`src/rtl/input_route_stage.sv`:
```
// input_route_stage
//   Link-side routing stage of a mesh router input port. Each flit arriving on
//   the link is registered toward the per-VC input buffers. The next-hop port
//   is computed by X-first dimension-ordered routing. A per-VC packet FSM
//   enforces well-formed packet framing. Flits that break framing, that target
//   a full VC buffer, or that carry an out-of-range VC id are dropped. Each
//   drop raises a one-cycle error pulse.
//
// Ports
//   clk        : sole clock, rising edge
//   rst        : synchronous active-high reset
//   data_i     : incoming flit (label, vc_id, data); head data holds x/y dest
//   valid_i    : data_i valid this cycle
//   is_full_i  : per-VC full flag from the downstream input buffers
//   data_o     : registered flit with vc_id stripped
//   write_o    : one-hot per-VC write strobe, zero when nothing is forwarded
//   out_port_o : next-hop port of the forwarded flit
//   error_o    : pulse, the flit accepted on the previous cycle was dropped

package noc_params;
  localparam int MESH_SIZE_X      = 4;
  localparam int MESH_SIZE_Y      = 4;
  localparam int DEST_ADDR_SIZE_X = $clog2(MESH_SIZE_X);
  localparam int DEST_ADDR_SIZE_Y = $clog2(MESH_SIZE_Y);
  localparam int VC_NUM           = 2;
  localparam int VC_SIZE          = $clog2(VC_NUM);
  localparam int FLIT_DATA_SIZE   = 16;

  typedef enum logic [1:0] {HEAD, BODY, TAIL, HEADTAIL} flit_label_t;

  typedef enum logic [2:0] {LOCAL, NORTH, SOUTH, WEST, EAST} port_t;

  // Head flits carry x_dest in the low bits of data, y_dest just above it.
  typedef struct packed {
    flit_label_t               flit_label;
    logic [VC_SIZE-1:0]        vc_id;
    logic [FLIT_DATA_SIZE-1:0] data;
  } flit_t;

  typedef struct packed {
    flit_label_t               flit_label;
    logic [FLIT_DATA_SIZE-1:0] data;
  } flit_novc_t;
endpackage

module input_route_stage #(
  parameter int VC_NUM    = 2,
  parameter int X_CURRENT = 0,
  parameter int Y_CURRENT = 0
) (
  input  logic                 clk,
  input  logic                 rst,
  input  noc_params::flit_t    data_i,
  input  logic                 valid_i,
  input  logic [VC_NUM-1:0]    is_full_i,
  output noc_params::flit_novc_t data_o,
  output logic [VC_NUM-1:0]    write_o,
  output noc_params::port_t    out_port_o,
  output logic                 error_o
);

  // state | meaning
  // IDLE  | no packet open on this VC; only HEAD or HEADTAIL accepted
  // BUSY  | packet open; BODY/TAIL accepted, routed with the stored port
  typedef enum logic {IDLE, BUSY} vc_state_t;

  localparam int DX = noc_params::DEST_ADDR_SIZE_X;
  localparam int DY = noc_params::DEST_ADDR_SIZE_Y;
  localparam logic [DX-1:0] X_C = DX'(X_CURRENT);
  localparam logic [DY-1:0] Y_C = DY'(Y_CURRENT);

  vc_state_t               r_state     [VC_NUM];
  vc_state_t               w_state_nxt [VC_NUM];
  noc_params::port_t       r_route     [VC_NUM];
  noc_params::port_t       w_route_nxt [VC_NUM];

  noc_params::flit_novc_t  r_data;
  logic [VC_NUM-1:0]       r_write;
  noc_params::port_t       r_out_port;
  logic                    r_error;

  logic [DX-1:0]           w_x_dest;
  logic [DY-1:0]           w_y_dest;
  noc_params::port_t       w_calc_port;
  noc_params::port_t       w_port;
  logic                    w_vc_ok;
  logic                    w_fwd;
  logic                    w_err;
  logic [VC_NUM-1:0]       w_write;

  // X-first dimension-ordered route from the head coordinates
  always_comb begin
    w_x_dest = data_i.data[DX-1:0];
    w_y_dest = data_i.data[DX +: DY];
    if (w_x_dest > X_C)      w_calc_port = noc_params::EAST;
    else if (w_x_dest < X_C) w_calc_port = noc_params::WEST;
    else if (w_y_dest > Y_C) w_calc_port = noc_params::SOUTH;
    else if (w_y_dest < Y_C) w_calc_port = noc_params::NORTH;
    else                     w_calc_port = noc_params::LOCAL;
  end

  always_comb begin
    w_vc_ok = (int'(data_i.vc_id) < VC_NUM);
    w_fwd   = 1'b0;
    w_err   = 1'b0;
    w_port  = r_out_port;
    for (int v = 0; v < VC_NUM; v++) begin
      w_state_nxt[v] = r_state[v];
      w_route_nxt[v] = r_route[v];
    end

    if (valid_i) begin
      if (!w_vc_ok) begin
        w_err = 1'b1;
      end else if (is_full_i[data_i.vc_id]) begin
        // full buffer overrides framing: VC state left untouched
        w_err = 1'b1;
      end else begin
        case (r_state[data_i.vc_id])
          IDLE: begin
            case (data_i.flit_label)
              noc_params::HEAD: begin
                w_fwd = 1'b1;
                w_port = w_calc_port;
                w_route_nxt[data_i.vc_id] = w_calc_port;
                w_state_nxt[data_i.vc_id] = BUSY;
              end
              noc_params::HEADTAIL: begin
                w_fwd  = 1'b1;
                w_port = w_calc_port;
              end
              default: w_err = 1'b1;
            endcase
          end
          BUSY: begin
            case (data_i.flit_label)
              noc_params::BODY: begin
                w_fwd  = 1'b1;
                w_port = r_route[data_i.vc_id];
              end
              noc_params::TAIL: begin
                w_fwd  = 1'b1;
                w_port = r_route[data_i.vc_id];
                w_state_nxt[data_i.vc_id] = IDLE;
              end
              default: w_err = 1'b1;
            endcase
          end
          default: w_err = 1'b1;
        endcase
      end
    end

    w_write = w_fwd ? (VC_NUM'(1) << data_i.vc_id) : '0;
  end

  always_ff @(posedge clk) begin
    if (rst) begin
      r_write    <= '0;
      r_error    <= 1'b0;
      r_data     <= '0;
      r_out_port <= noc_params::LOCAL;
      for (int v = 0; v < VC_NUM; v++) begin
        r_state[v] <= IDLE;
        r_route[v] <= noc_params::LOCAL;
      end
    end else begin
      r_write    <= w_write;
      r_error    <= w_err;
      r_out_port <= w_port;
      if (w_fwd) begin
        r_data.flit_label <= data_i.flit_label;
        r_data.data       <= data_i.data;
      end
      for (int v = 0; v < VC_NUM; v++) begin
        r_state[v] <= w_state_nxt[v];
        r_route[v] <= w_route_nxt[v];
      end
    end
  end

  assign data_o     = r_data;
  assign write_o    = r_write;
  assign out_port_o = r_out_port;
  assign error_o    = r_error;

endmodule

```
`config.mk`:
```
export PLATFORM = ihp-sg13g2
export DESIGN_NAME = input_route_stage
export DESIGN_NICKNAME = d
export VERILOG_FILES = /design/src/rtl/input_route_stage.sv
export SDC_FILE = /design/constraint.sdc
export NUM_CORES = 1
export LEC_CHECK = 0
export ABC_AREA = 1
export BUFFER_PORTS_ARGS = -buffer_cell sg13g2_buf_4
export CORE_UTILIZATION = 55
export CTS_CLUSTER_SIZE = 6
export DETAILED_ROUTE_END_ITERATION = 10
export HOLD_SLACK_MARGIN = 0.15
export PLACE_DENSITY_LB_ADDON = 0.15
export SLEW_MARGIN = 10
export SYNTH_ARGS = -nofsm -noshare
export SYNTH_HDL_FRONTEND = slang
export SYNTH_SLANG_ARGS = --single-unit
```
`constraint.sdc`:
```
create_clock -name clk -period 1.4 [get_ports clk]
set_input_delay 0.28 -clock clk [delete_from_list [all_inputs] [get_ports clk]]
set_output_delay 0.28 -clock clk [all_outputs]
set_load 0.05 [all_outputs]
```
==> results of run 1 <==
[synthesized netlist by cell type (2+ instances only)]
master / count / area (um^2)
nand2_1: 50 / 363
nor2_1: 35 / 254
dfrbpq_1: 29 / 1420
inv_1: 28 / 152
nand3_1: 26 / 236
a21oi_1: 21 / 191
buf_1: 5 / 36.3
buf_8: 4 / 94.3
nand2_2: 4 / 43.5
nor2b_1: 4 / 36.3
buf_2: 2 / 18.1
nand2b_1: 2 / 18.1
nor3_1: 2 / 18.1
xnor2_1: 2 / 29.0
xor2_1: 2 / 29.0
[worst register-to-register path, stage by stage (launching register included)]
cell,delay [ns]
dfrbpq_1,0.22
inv_1,0.06
nand2_1,0.05
nand2_2,0.09
nand2_1,0.06
nand2_2,0.08
buf_2,0.13
buf_1,0.13
nand3_1,0.06
nand2_1,0.05
nor2_1,0.05
[final timing paths]
| kind | start | to | slack (ns) | cells after the start |
|---|---|---|---|---|
| min | rst | write_o[1] | 0.21 | 2 |
| max reg2reg | r_state[0] | data_o[15] | 0.30 | 10 |
| min reg2reg | r_route[1][1] | r_route[1][1] | 0.29 | 2 |
| max | r_state[0] | data_o[15] | 0.30 | 10 |
[layout by cell type (no fill, tap or decap)]
cell type	count
nor2b_2	1
nand2_1	50
a21oi_1	21
inv_4	1
buf_1	12
buf_4	56
xnor2_1	2
xor2_1	2
nand2_2	4
tiehi	29
nor2_2	1
buf_2	4
dfrbpq_1	29
nor2_1	35
nor2b_1	4
tielo	1
nor3_1	2
inv_1	31
nand3_1	26
nand2b_1	2
[logic make-up (layout without fill, tap and decap cells)]
logic type      after synthesis  in the layout
other cells                   2             30
compound gates               21             21
flops                        29             29
buf+inv                      41            104
xor+xnor                      4              4
simple gates                125            125
[flip-flops by register name (all words and copies together), names as in the netlist]
name        count
write_o         2
out_port_o      2
r_state         2
data_o         18
r_route         4
error_o         1
[power groups by stage]
stage | Sequential (uW) | Combinational, uW | Clock, uW
finish | 1210 | 352 | 432
global placement | 1220 | 344 | 0
floorplan | 1290 | 171 | 0
CTS | 1210 | 351 | 443
detailed placement | 1220 | 349 | 0
global route | 1210 | 383 | 477
[cell type report]
| class | count | area, um^2 | area share |
|---|---|---|---|
| Inverter | 29 | 163 | 0.0409 |
| Tie cell | 30 | 218 | 0.0545 |
| Clock buffer | 9 | 131 | 0.0327 |
| Timing Repair Buffer | 63 | 806 | 0.202 |
| Clock inverter | 3 | 16.3 | 0.00409 |
| Multi-Input combinational cell | 150 | 1240 | 0.311 |
| Sequential cell | 29 | 1420 | 0.356 |
[through the flow]
stage	std cells	hold slack [ns]	area, um^2	total power (uW)
CTS	313	0.204	4000	2000
detailed placement	301	0.281	3850	1570
global route	313	0.198	4000	2070
global placement	301	0.278	3850	1560
finish	313	0.211	4000	1990
floorplan	250	0.266	3210	1460
[per-layer routing]
metal	vias to the layer above	GRT usage
Metal1	854	-
Metal2	649	0.173
Metal3	14	0.0977
Metal4	0	0
Metal5	-	0
==> flow_metrics.tcl, run 1 <==
set metrics [dict create \
    status "finished, final reports clean" \
    highest-signal-layer "Metal4" \
    synthToLayoutAreaGrowth_pct 33.1 \
    pwr-share-seq 0.606 \
    syn_area_um2 3000 \
    grt_max_degree 9 \
    n_fill_cell 275 \
    peakVddDrop_mv 6.25 \
    cts-root-buf "buf_4" \
    postCtsSetupBuffers 0 \
    crit_path_top_delay_cell "dfrbpq_1" \
    finalMaxSlewViolations 0 \
    netlist_instances 222 \
    timing.final.crit_share 0.785 \
    setup_ws_ns 0.300 \
    vias 1517 \
    yosys_warnings 1 \
    fp.dieH_um 109 \
    drtIter0Drc 43 \
    swShare 0.214 \
    max_freq_mhz 909 \
    layout-drive-gt1-share 0.214 \
    cp.arrival_ns 1.19 \
    pre_cts_ws_ns 0.142 \
    worst_pin_slew_ns 0.215 \
    max_stage_delay_ns 0.22 \
    rsz0062_at_grt "no" \
    avgSynthCellArea_um2 13.5 \
    cts.reportedPaths.clkPinSlew_ns 0.04 \
    setup_viol_count_final 0 \
    rows 19 \
    synth_comb_area_leader "simple AND/OR/NAND/NOR gates" \
    wl_metal2_mm 2.89 \
    first_pass_iters 4 \
    synth-compound-area-share 0.0634 \
    cpMostUsedCell "nand2_1" \
    fin_crit_ns 1.10 \
    grt_pass1_wl_mm 8.87 \
    numCtsBuffers 9 \
    diodes 0 \
    post-route-drc-count 0 \
    start_kind "register" \
    grt_use_total 0.0650 \
    wl_mm 5.37 \
    clk_latency_ns 0.21 \
    max_cap_violations 0 \
    tritoncts "built" \
    hpwl_mm 4.39 \
    p_per_area_nw_per_um2 498 \
    grt_pass1_vias 1552 \
    path_buf_inv 3 \
    intPower_uw 1560 \
    skew_ns 0.00463 \
    clock-sinks 29 \
    port_buffers 46 \
    p_leak_uw 0.0975 \
    cp_data_required_time_ns 1.49 \
    hold_violations 0 \
    ys_ff_latch 29 \
    synth_ff_type "dfrbpq_1" \
    crit_family "simple AND/OR/NAND/NOR gates" \
    slew_headroom 0.914 \
    cts-htree-levels 3 \
    ctsResizeCount 0 \
    crit_fanout 7 \
    nNetsFinal 336 \
    post_synth_num_cell_types 21 \
    antenna_found_initial 0 \
    synthMuxAreaShare 0 \
    power_frac_comb 0.177 \
    design.portCount 48 \
    p_switching_uw 425 \
    clockBufferDepth 2 \
    clkPwrFrac 0.217 \
    overflow 0 \
    start_util 0.569 \
    cp_cell_sequence "inv_1 > nand2_1 > nand2_2 > nand2_1 > nand2_2 > buf_2 > buf_1 > nand3_1 > nand2_1 > nor2_1" \
    post-route-util 0.757 \
    wl_metal3_mm 2.41 \
    detail_route.wl_per_cell_um 17.1 \
    tap_cells 0 \
    endpoint_kind "register" \
    path_class "reg -> reg" \
    yosysSeqAreaShare 0.473 \
    gp_congestion 0.497 \
    synth_xor_area_frac 0.0193 \
    fp.coreArea_um2 5270 \
    die_x_um 109 \
    die_area_um2 11900 \
    ant_nets 0 \
    yosys.area_share.simple 0.331 \
    hold_path_class "in -> reg" \
    wl_metal4_um 62 \
    tns_ns 0 \
    drv_fanout 0 \
    drt-vias-per-instance 4.85 \
    hold_buffers 0 \
]
No activity file was read; power rests on OpenSTA's default activity.
==> run 2, diff against run 1 <==
- CORE_UTILIZATION: 55 -> 53
- clock period: 1.4 -> 1.1 ns (I/O delays scaled with it)
==> run 2 against run 1 <==
  * Routed wire length is 0.37% lower
  * Sequential share of layout area is 0.99 points lower
  * Die area is 2.6% higher
  * Setup slack worse by 0.21 ns
  * Combinational power is 32% higher
  * Register-to-register slack worse by 0.18 ns
  * Cell count is 3.5% higher
  * Sequential power is 26% higher
  * Non-clock buffer count is 11 higher
  * First-iteration DRC count is 110% higher
  * Sequential cell count stayed put
==> flow_metrics.tcl, run 2 (synthesis gave the netlist of run 1 again) <==
set metrics [dict create \
    grt_pass1_vias 1544 \
    hpwl_mm 4.34 \
    r2r_slack_ns 0.12 \
    layout-drive-gt1-share 0.216 \
    rows 19 \
    wl_metal2_mm 2.98 \
    cp.arrival_ns 1.10 \
    largest_reg_flops 18 \
    placed_cells 308 \
    max_freq_mhz 990 \
    grt_use_total 0.0661 \
    cts.reportedPaths.clkPinSlew_ns 0.04 \
    worst_pin_slew_ns 0.198 \
    drt-vias-per-instance 4.75 \
    skew_ns 0.00624 \
    synthToLayoutAreaGrowth_pct 36.9 \
    wl_mm 5.35 \
    max_cap_violations 0 \
    vias 1540 \
    cp_cell_sequence "dlygate4sd3_1 > buf_4 > inv_1 > buf_1 > nand2_1 > nor2_1" \
    n_fill_cell 279 \
    path_buf_inv 4 \
    drv_fanout 0 \
    clock-sinks 29 \
    cts-root-buf "buf_4" \
    timing.final.crit_share 0.918 \
    p_per_area_nw_per_um2 622 \
    design.portCount 48 \
    p_leak_uw 0.0994 \
    post-route-drc-count 0 \
    path_class "in -> reg" \
    start_util 0.558 \
    grt_max_degree 9 \
    endpoint_kind "register" \
    crit_fanout 7 \
    first_pass_iters 4 \
    crit_path_top_delay_cell "dlygate4sd3_1" \
    setup_viol_count_final 0 \
    nNetsFinal 347 \
    layout_common_cells "58 x buf_4, 50 x nand2_1, 35 x nor2_1, 31 x inv_1" \
    power_uw 2560 \
    diodes 0 \
    port_buffers 46 \
    max_stage_delay_ns 0.36 \
    overflow 0 \
    clockBufferDepth 2 \
    slew_headroom 0.921 \
    fin_crit_ns 1.01 \
    gp_congestion 0.486 \
    drtIter0Drc 91 \
    numCtsBuffers 9 \
    fin_cells 324 \
    wl_metal4_um 97 \
    crit_family "buffers and inverters" \
    die_x_um 110 \
    start_kind "primary input" \
    grt_pass1_wl_mm 8.78 \
    tap_cells 0 \
    peakVddDrop_mv 7.66 \
    tritoncts "built" \
    fp.coreArea_um2 5380 \
    cts-htree-levels 3 \
    detail_route.wl_per_cell_um 16.5 \
    die_area_um2 12200 \
    hold_path_class "in -> reg" \
    clk_latency_ns 0.22 \
    fin_area_um2 4110 \
    ant_nets 0 \
    rsz0062_at_grt "no" \
    finalMaxSlewViolations 0 \
    status "finished, final reports clean" \
    wl_metal3_mm 2.27 \
    cp_data_required_time_ns 1.19 \
    fp.dieH_um 110 \
    layout_commonest_cell "buf_4" \
    dpl-instance-area_um2 3900 \
    hold_violations 0 \
    antenna_found_initial 0 \
    fin_hold_ws_ns 0.167 \
]
## run 2: changes by cell type in the layout (fill, tap and decap cells not counted)
| cell | previous run | this run |
|---|---|---|
| buf_1 | 12 | 18 |
| buf_4 | 56 | 58 |
| dlygate4sd3_1 | 0 | 2 |
| buf_2 | 4 | 5 |
## run 2: final cells by class
class / count / area [um^2] / share of cell area
tie: 30 / 218 / 0.0530
sequential: 29 / 1420 / 0.346
multi-input combinational: 150 / 1240 / 0.302
clock inverter: 3 / 16.3 / 0.00397
timing repair buffer: 74 / 920 / 0.224
inverter: 29 / 163 / 0.0397
clock buffer: 9 / 131 / 0.0318
## run 2: path summary, 6_finish.rpt
path | from | endpoint | cells past startpoint
worst max-delay path | rst | data_o[1] | 6
worst min-delay path | data_i[16] | write_o[0] | 2
worst max register to register | r_state[1] | data_o[10] | 9
worst min register to register | data_o[8] | data_o[8] | 2
## run 2: power breakdown
part | internal (uW) | total, uW | switching (uW)
sequential | 1510 | 1530 | 22.1
combinational | 191 | 465 | 273
clock | 306 | 557 | 251
## run 2: through the flow
| stage | utilization | setup WS [ns] | TNS [ns] |
|---|---|---|---|
| floorplan | - | 0.195 | 0 |
| global placement | 0.725 | -0.000785 | -0.000785 |
| detailed placement | 0.725 | -0.00625 | -0.00625 |
| CTS | 0.756 | 0.0698 | 0 |
| global route | 0.764 | 0.00110 | 0 |
| finish | 0.764 | 0.0898 | 0 |
## run 2: repair_timing
action,4_1_cts,5_1_grt
resized for setup,0,4
endpoints found under the hold margin,2,1
hold buffers,1,1
endpoints found under the setup margin,0,9
setup buffers,0,2
## run 2: per-layer routing
metal   up-vias  global-route usage  part of all wire
Metal1      883                   -                 -
Metal2      643               0.180              0.56
Metal3       14              0.0955              0.42
Metal4        0                   0             0.018
Metal5        -                   0                 0
## run 2: worst reg2reg max path: cells and delay by family (launching register included)
| family | cells | stage delay (ns) |
|---|---|---|
| flip-flops | 1 | 0.21 |
| AND/OR/NAND/NOR | 7 | 0.45 |
| buffers and inverters | 2 | 0.19 |
==> run 3, diff against run 2 <==
- clock period: 1.1 -> 1 ns (I/O delays scaled with it)
==> run 3 against run 2 <==
  * Die area unchanged
  * Global-route usage up 0.30 points
  * Highest routed layer is now Metal5
  * Non-clock buffer count up 13
  * First-iteration DRC count up 12%
  * Combinational power up 26%
  * Critical path depth up 1
  * Sequential share of layout area down 1.5 points
  * Sequential cell count unchanged
  * Critical endpoint is now write_o[1]
==> flow_metrics.tcl, run 3 (synthesis gave the netlist of run 1 again) <==
set metrics [dict create \
    cp.arrival_ns 1.03 \
    fp.dieH_um 110 \
    timing.final.crit_share 0.947 \
    grt_use_total 0.0691 \
    start_kind "register" \
    ant_nets 0 \
    synthToLayoutAreaGrowth_pct 43.5 \
    tap_cells 0 \
    clock-sinks 29 \
    design.portCount 48 \
    fin_cells 337 \
    grt_pass1_vias 1638 \
    cts-htree-levels 3 \
    drt-vias-per-instance 4.72 \
    grt_pass1_wl_mm 9.14 \
    r2r_cells 7 \
    post-route-drc-count 0 \
    skew_ns 0.00367 \
    layout-drive-gt1-share 0.249 \
    hpwl_mm 4.32 \
    p_leak_uw 0.0965 \
    worstHoldPathCells 3 \
    path_class "reg -> reg" \
    rsz0062_at_grt "yes" \
    cts.reportedPaths.clkPinSlew_ns 0.03 \
    detail_route.wl_per_cell_um 16.9 \
    post-route-util 0.801 \
    hold_violations 0 \
    placed_cells 317 \
    cts-root-buf "buf_4" \
    overflow 0 \
    setup_viol_count_final 0 \
    clockBufferDepth 2 \
    slew_headroom 0.938 \
    worst_pin_slew_ns 0.156 \
    numCtsBuffers 9 \
    max_cap_violations 0 \
    dpl-instance-area_um2 4000 \
    antenna_found_initial 0 \
    endpoint_kind "register" \
    die_area_um2 12200 \
    status "finished, final reports clean" \
    fp.coreArea_um2 5380 \
    cp_data_required_time_ns 1.09 \
    die_x_um 110 \
    layout_commonest_cell "buf_4" \
    hold_path_class "in -> reg" \
    grt_max_degree 9 \
    layout_common_cells "57 x buf_4, 48 x nand2_1, 33 x nor2_1, 29 x inv_1, 29 x tiehi" \
    crit_fanout 4 \
    vias 1590 \
    first_pass_iters 4 \
    start_util 0.558 \
    nNetsFinal 360 \
    wl_mm 5.71 \
    finalMaxSlewViolations 0 \
    fin_hold_ws_ns 0.225 \
    largest_reg_flops 18 \
    max_freq_mhz 1060 \
    drv_fanout 0 \
    diodes 0 \
    r2r_slack_ns 0.05 \
    tns_ns 0 \
    fin_area_um2 4310 \
    drtIter0Drc 102 \
    tritoncts "built" \
    fin_crit_ns 0.947 \
    p_per_area_nw_per_um2 671 \
    port_buffers 46 \
    gp_congestion 0.481 \
    peakVddDrop_mv 5.65 \
    rows 19 \
    clk_latency_ns 0.22 \
]
-- run 3: metrics by stage --
| stage | setup slack (ns) | power (uW) |
|---|---|---|
| after floorplan | 0.115 | 2040 |
| after global placement | -0.0331 | 2230 |
| after detailed placement | -0.0550 | 2230 |
| after CTS | 0.0450 | 2870 |
| after global routing | -0.0434 | 3020 |
| final | 0.0529 | 2890 |
-- run 3: worst max-delay path, cell delays in order (launching register included) --
cell      delay (ns)
dfrbpq_2        0.19
nand2_1         0.04
nand2_1         0.07
buf_1           0.11
nand2_1         0.05
nand3_1         0.16
buf_1           0.12
nor3_1          0.07
-- run 3: path summary, 6_finish.rpt --
kind                    from         end
setup reg to reg  r_state[0]  write_o[1]
setup / recovery  r_state[0]  write_o[1]
hold / removal    data_i[16]  write_o[0]
hold reg to reg   data_o[12]  data_o[12]
-- run 3: final cells by class --
cell class	count	area, um^2
sequential	29	1420
multi-input combinational	150	1260
timing repair buffer	87	1090
fill	250	1070
tie	30	218
inverter	29	167
clock buffer	9	131
clock inverter	3	16.3
-- run 3: power by group --
part / switching (uW) / total (uW) / internal (uW)
clock network: 280 / 617 / 337
registers: 25.2 / 1690 / 1660
logic: 323 / 587 / 265
total: 627 / 2890 / 2270
-- run 3: repair_timing --
| action | CTS | global route |
|---|---|---|
| pin swaps | 0 | 3 |
| resized for setup | 0 | 13 |
| hold buffers | 2 | 0 |
| setup endpoints to repair | 2 | 26 |
| setup buffers | 1 | 5 |
| endpoints found under the hold margin | 3 | 0 |
-- run 3: per-layer routing --
layer   track usage  routed length (um)  vias to the layer above
Metal3        0.104                2340                       24
Metal4            0                 154                        2
Metal5            0                  23                        -
Metal2        0.183                3190                      660
Metal1            -                   -                      904
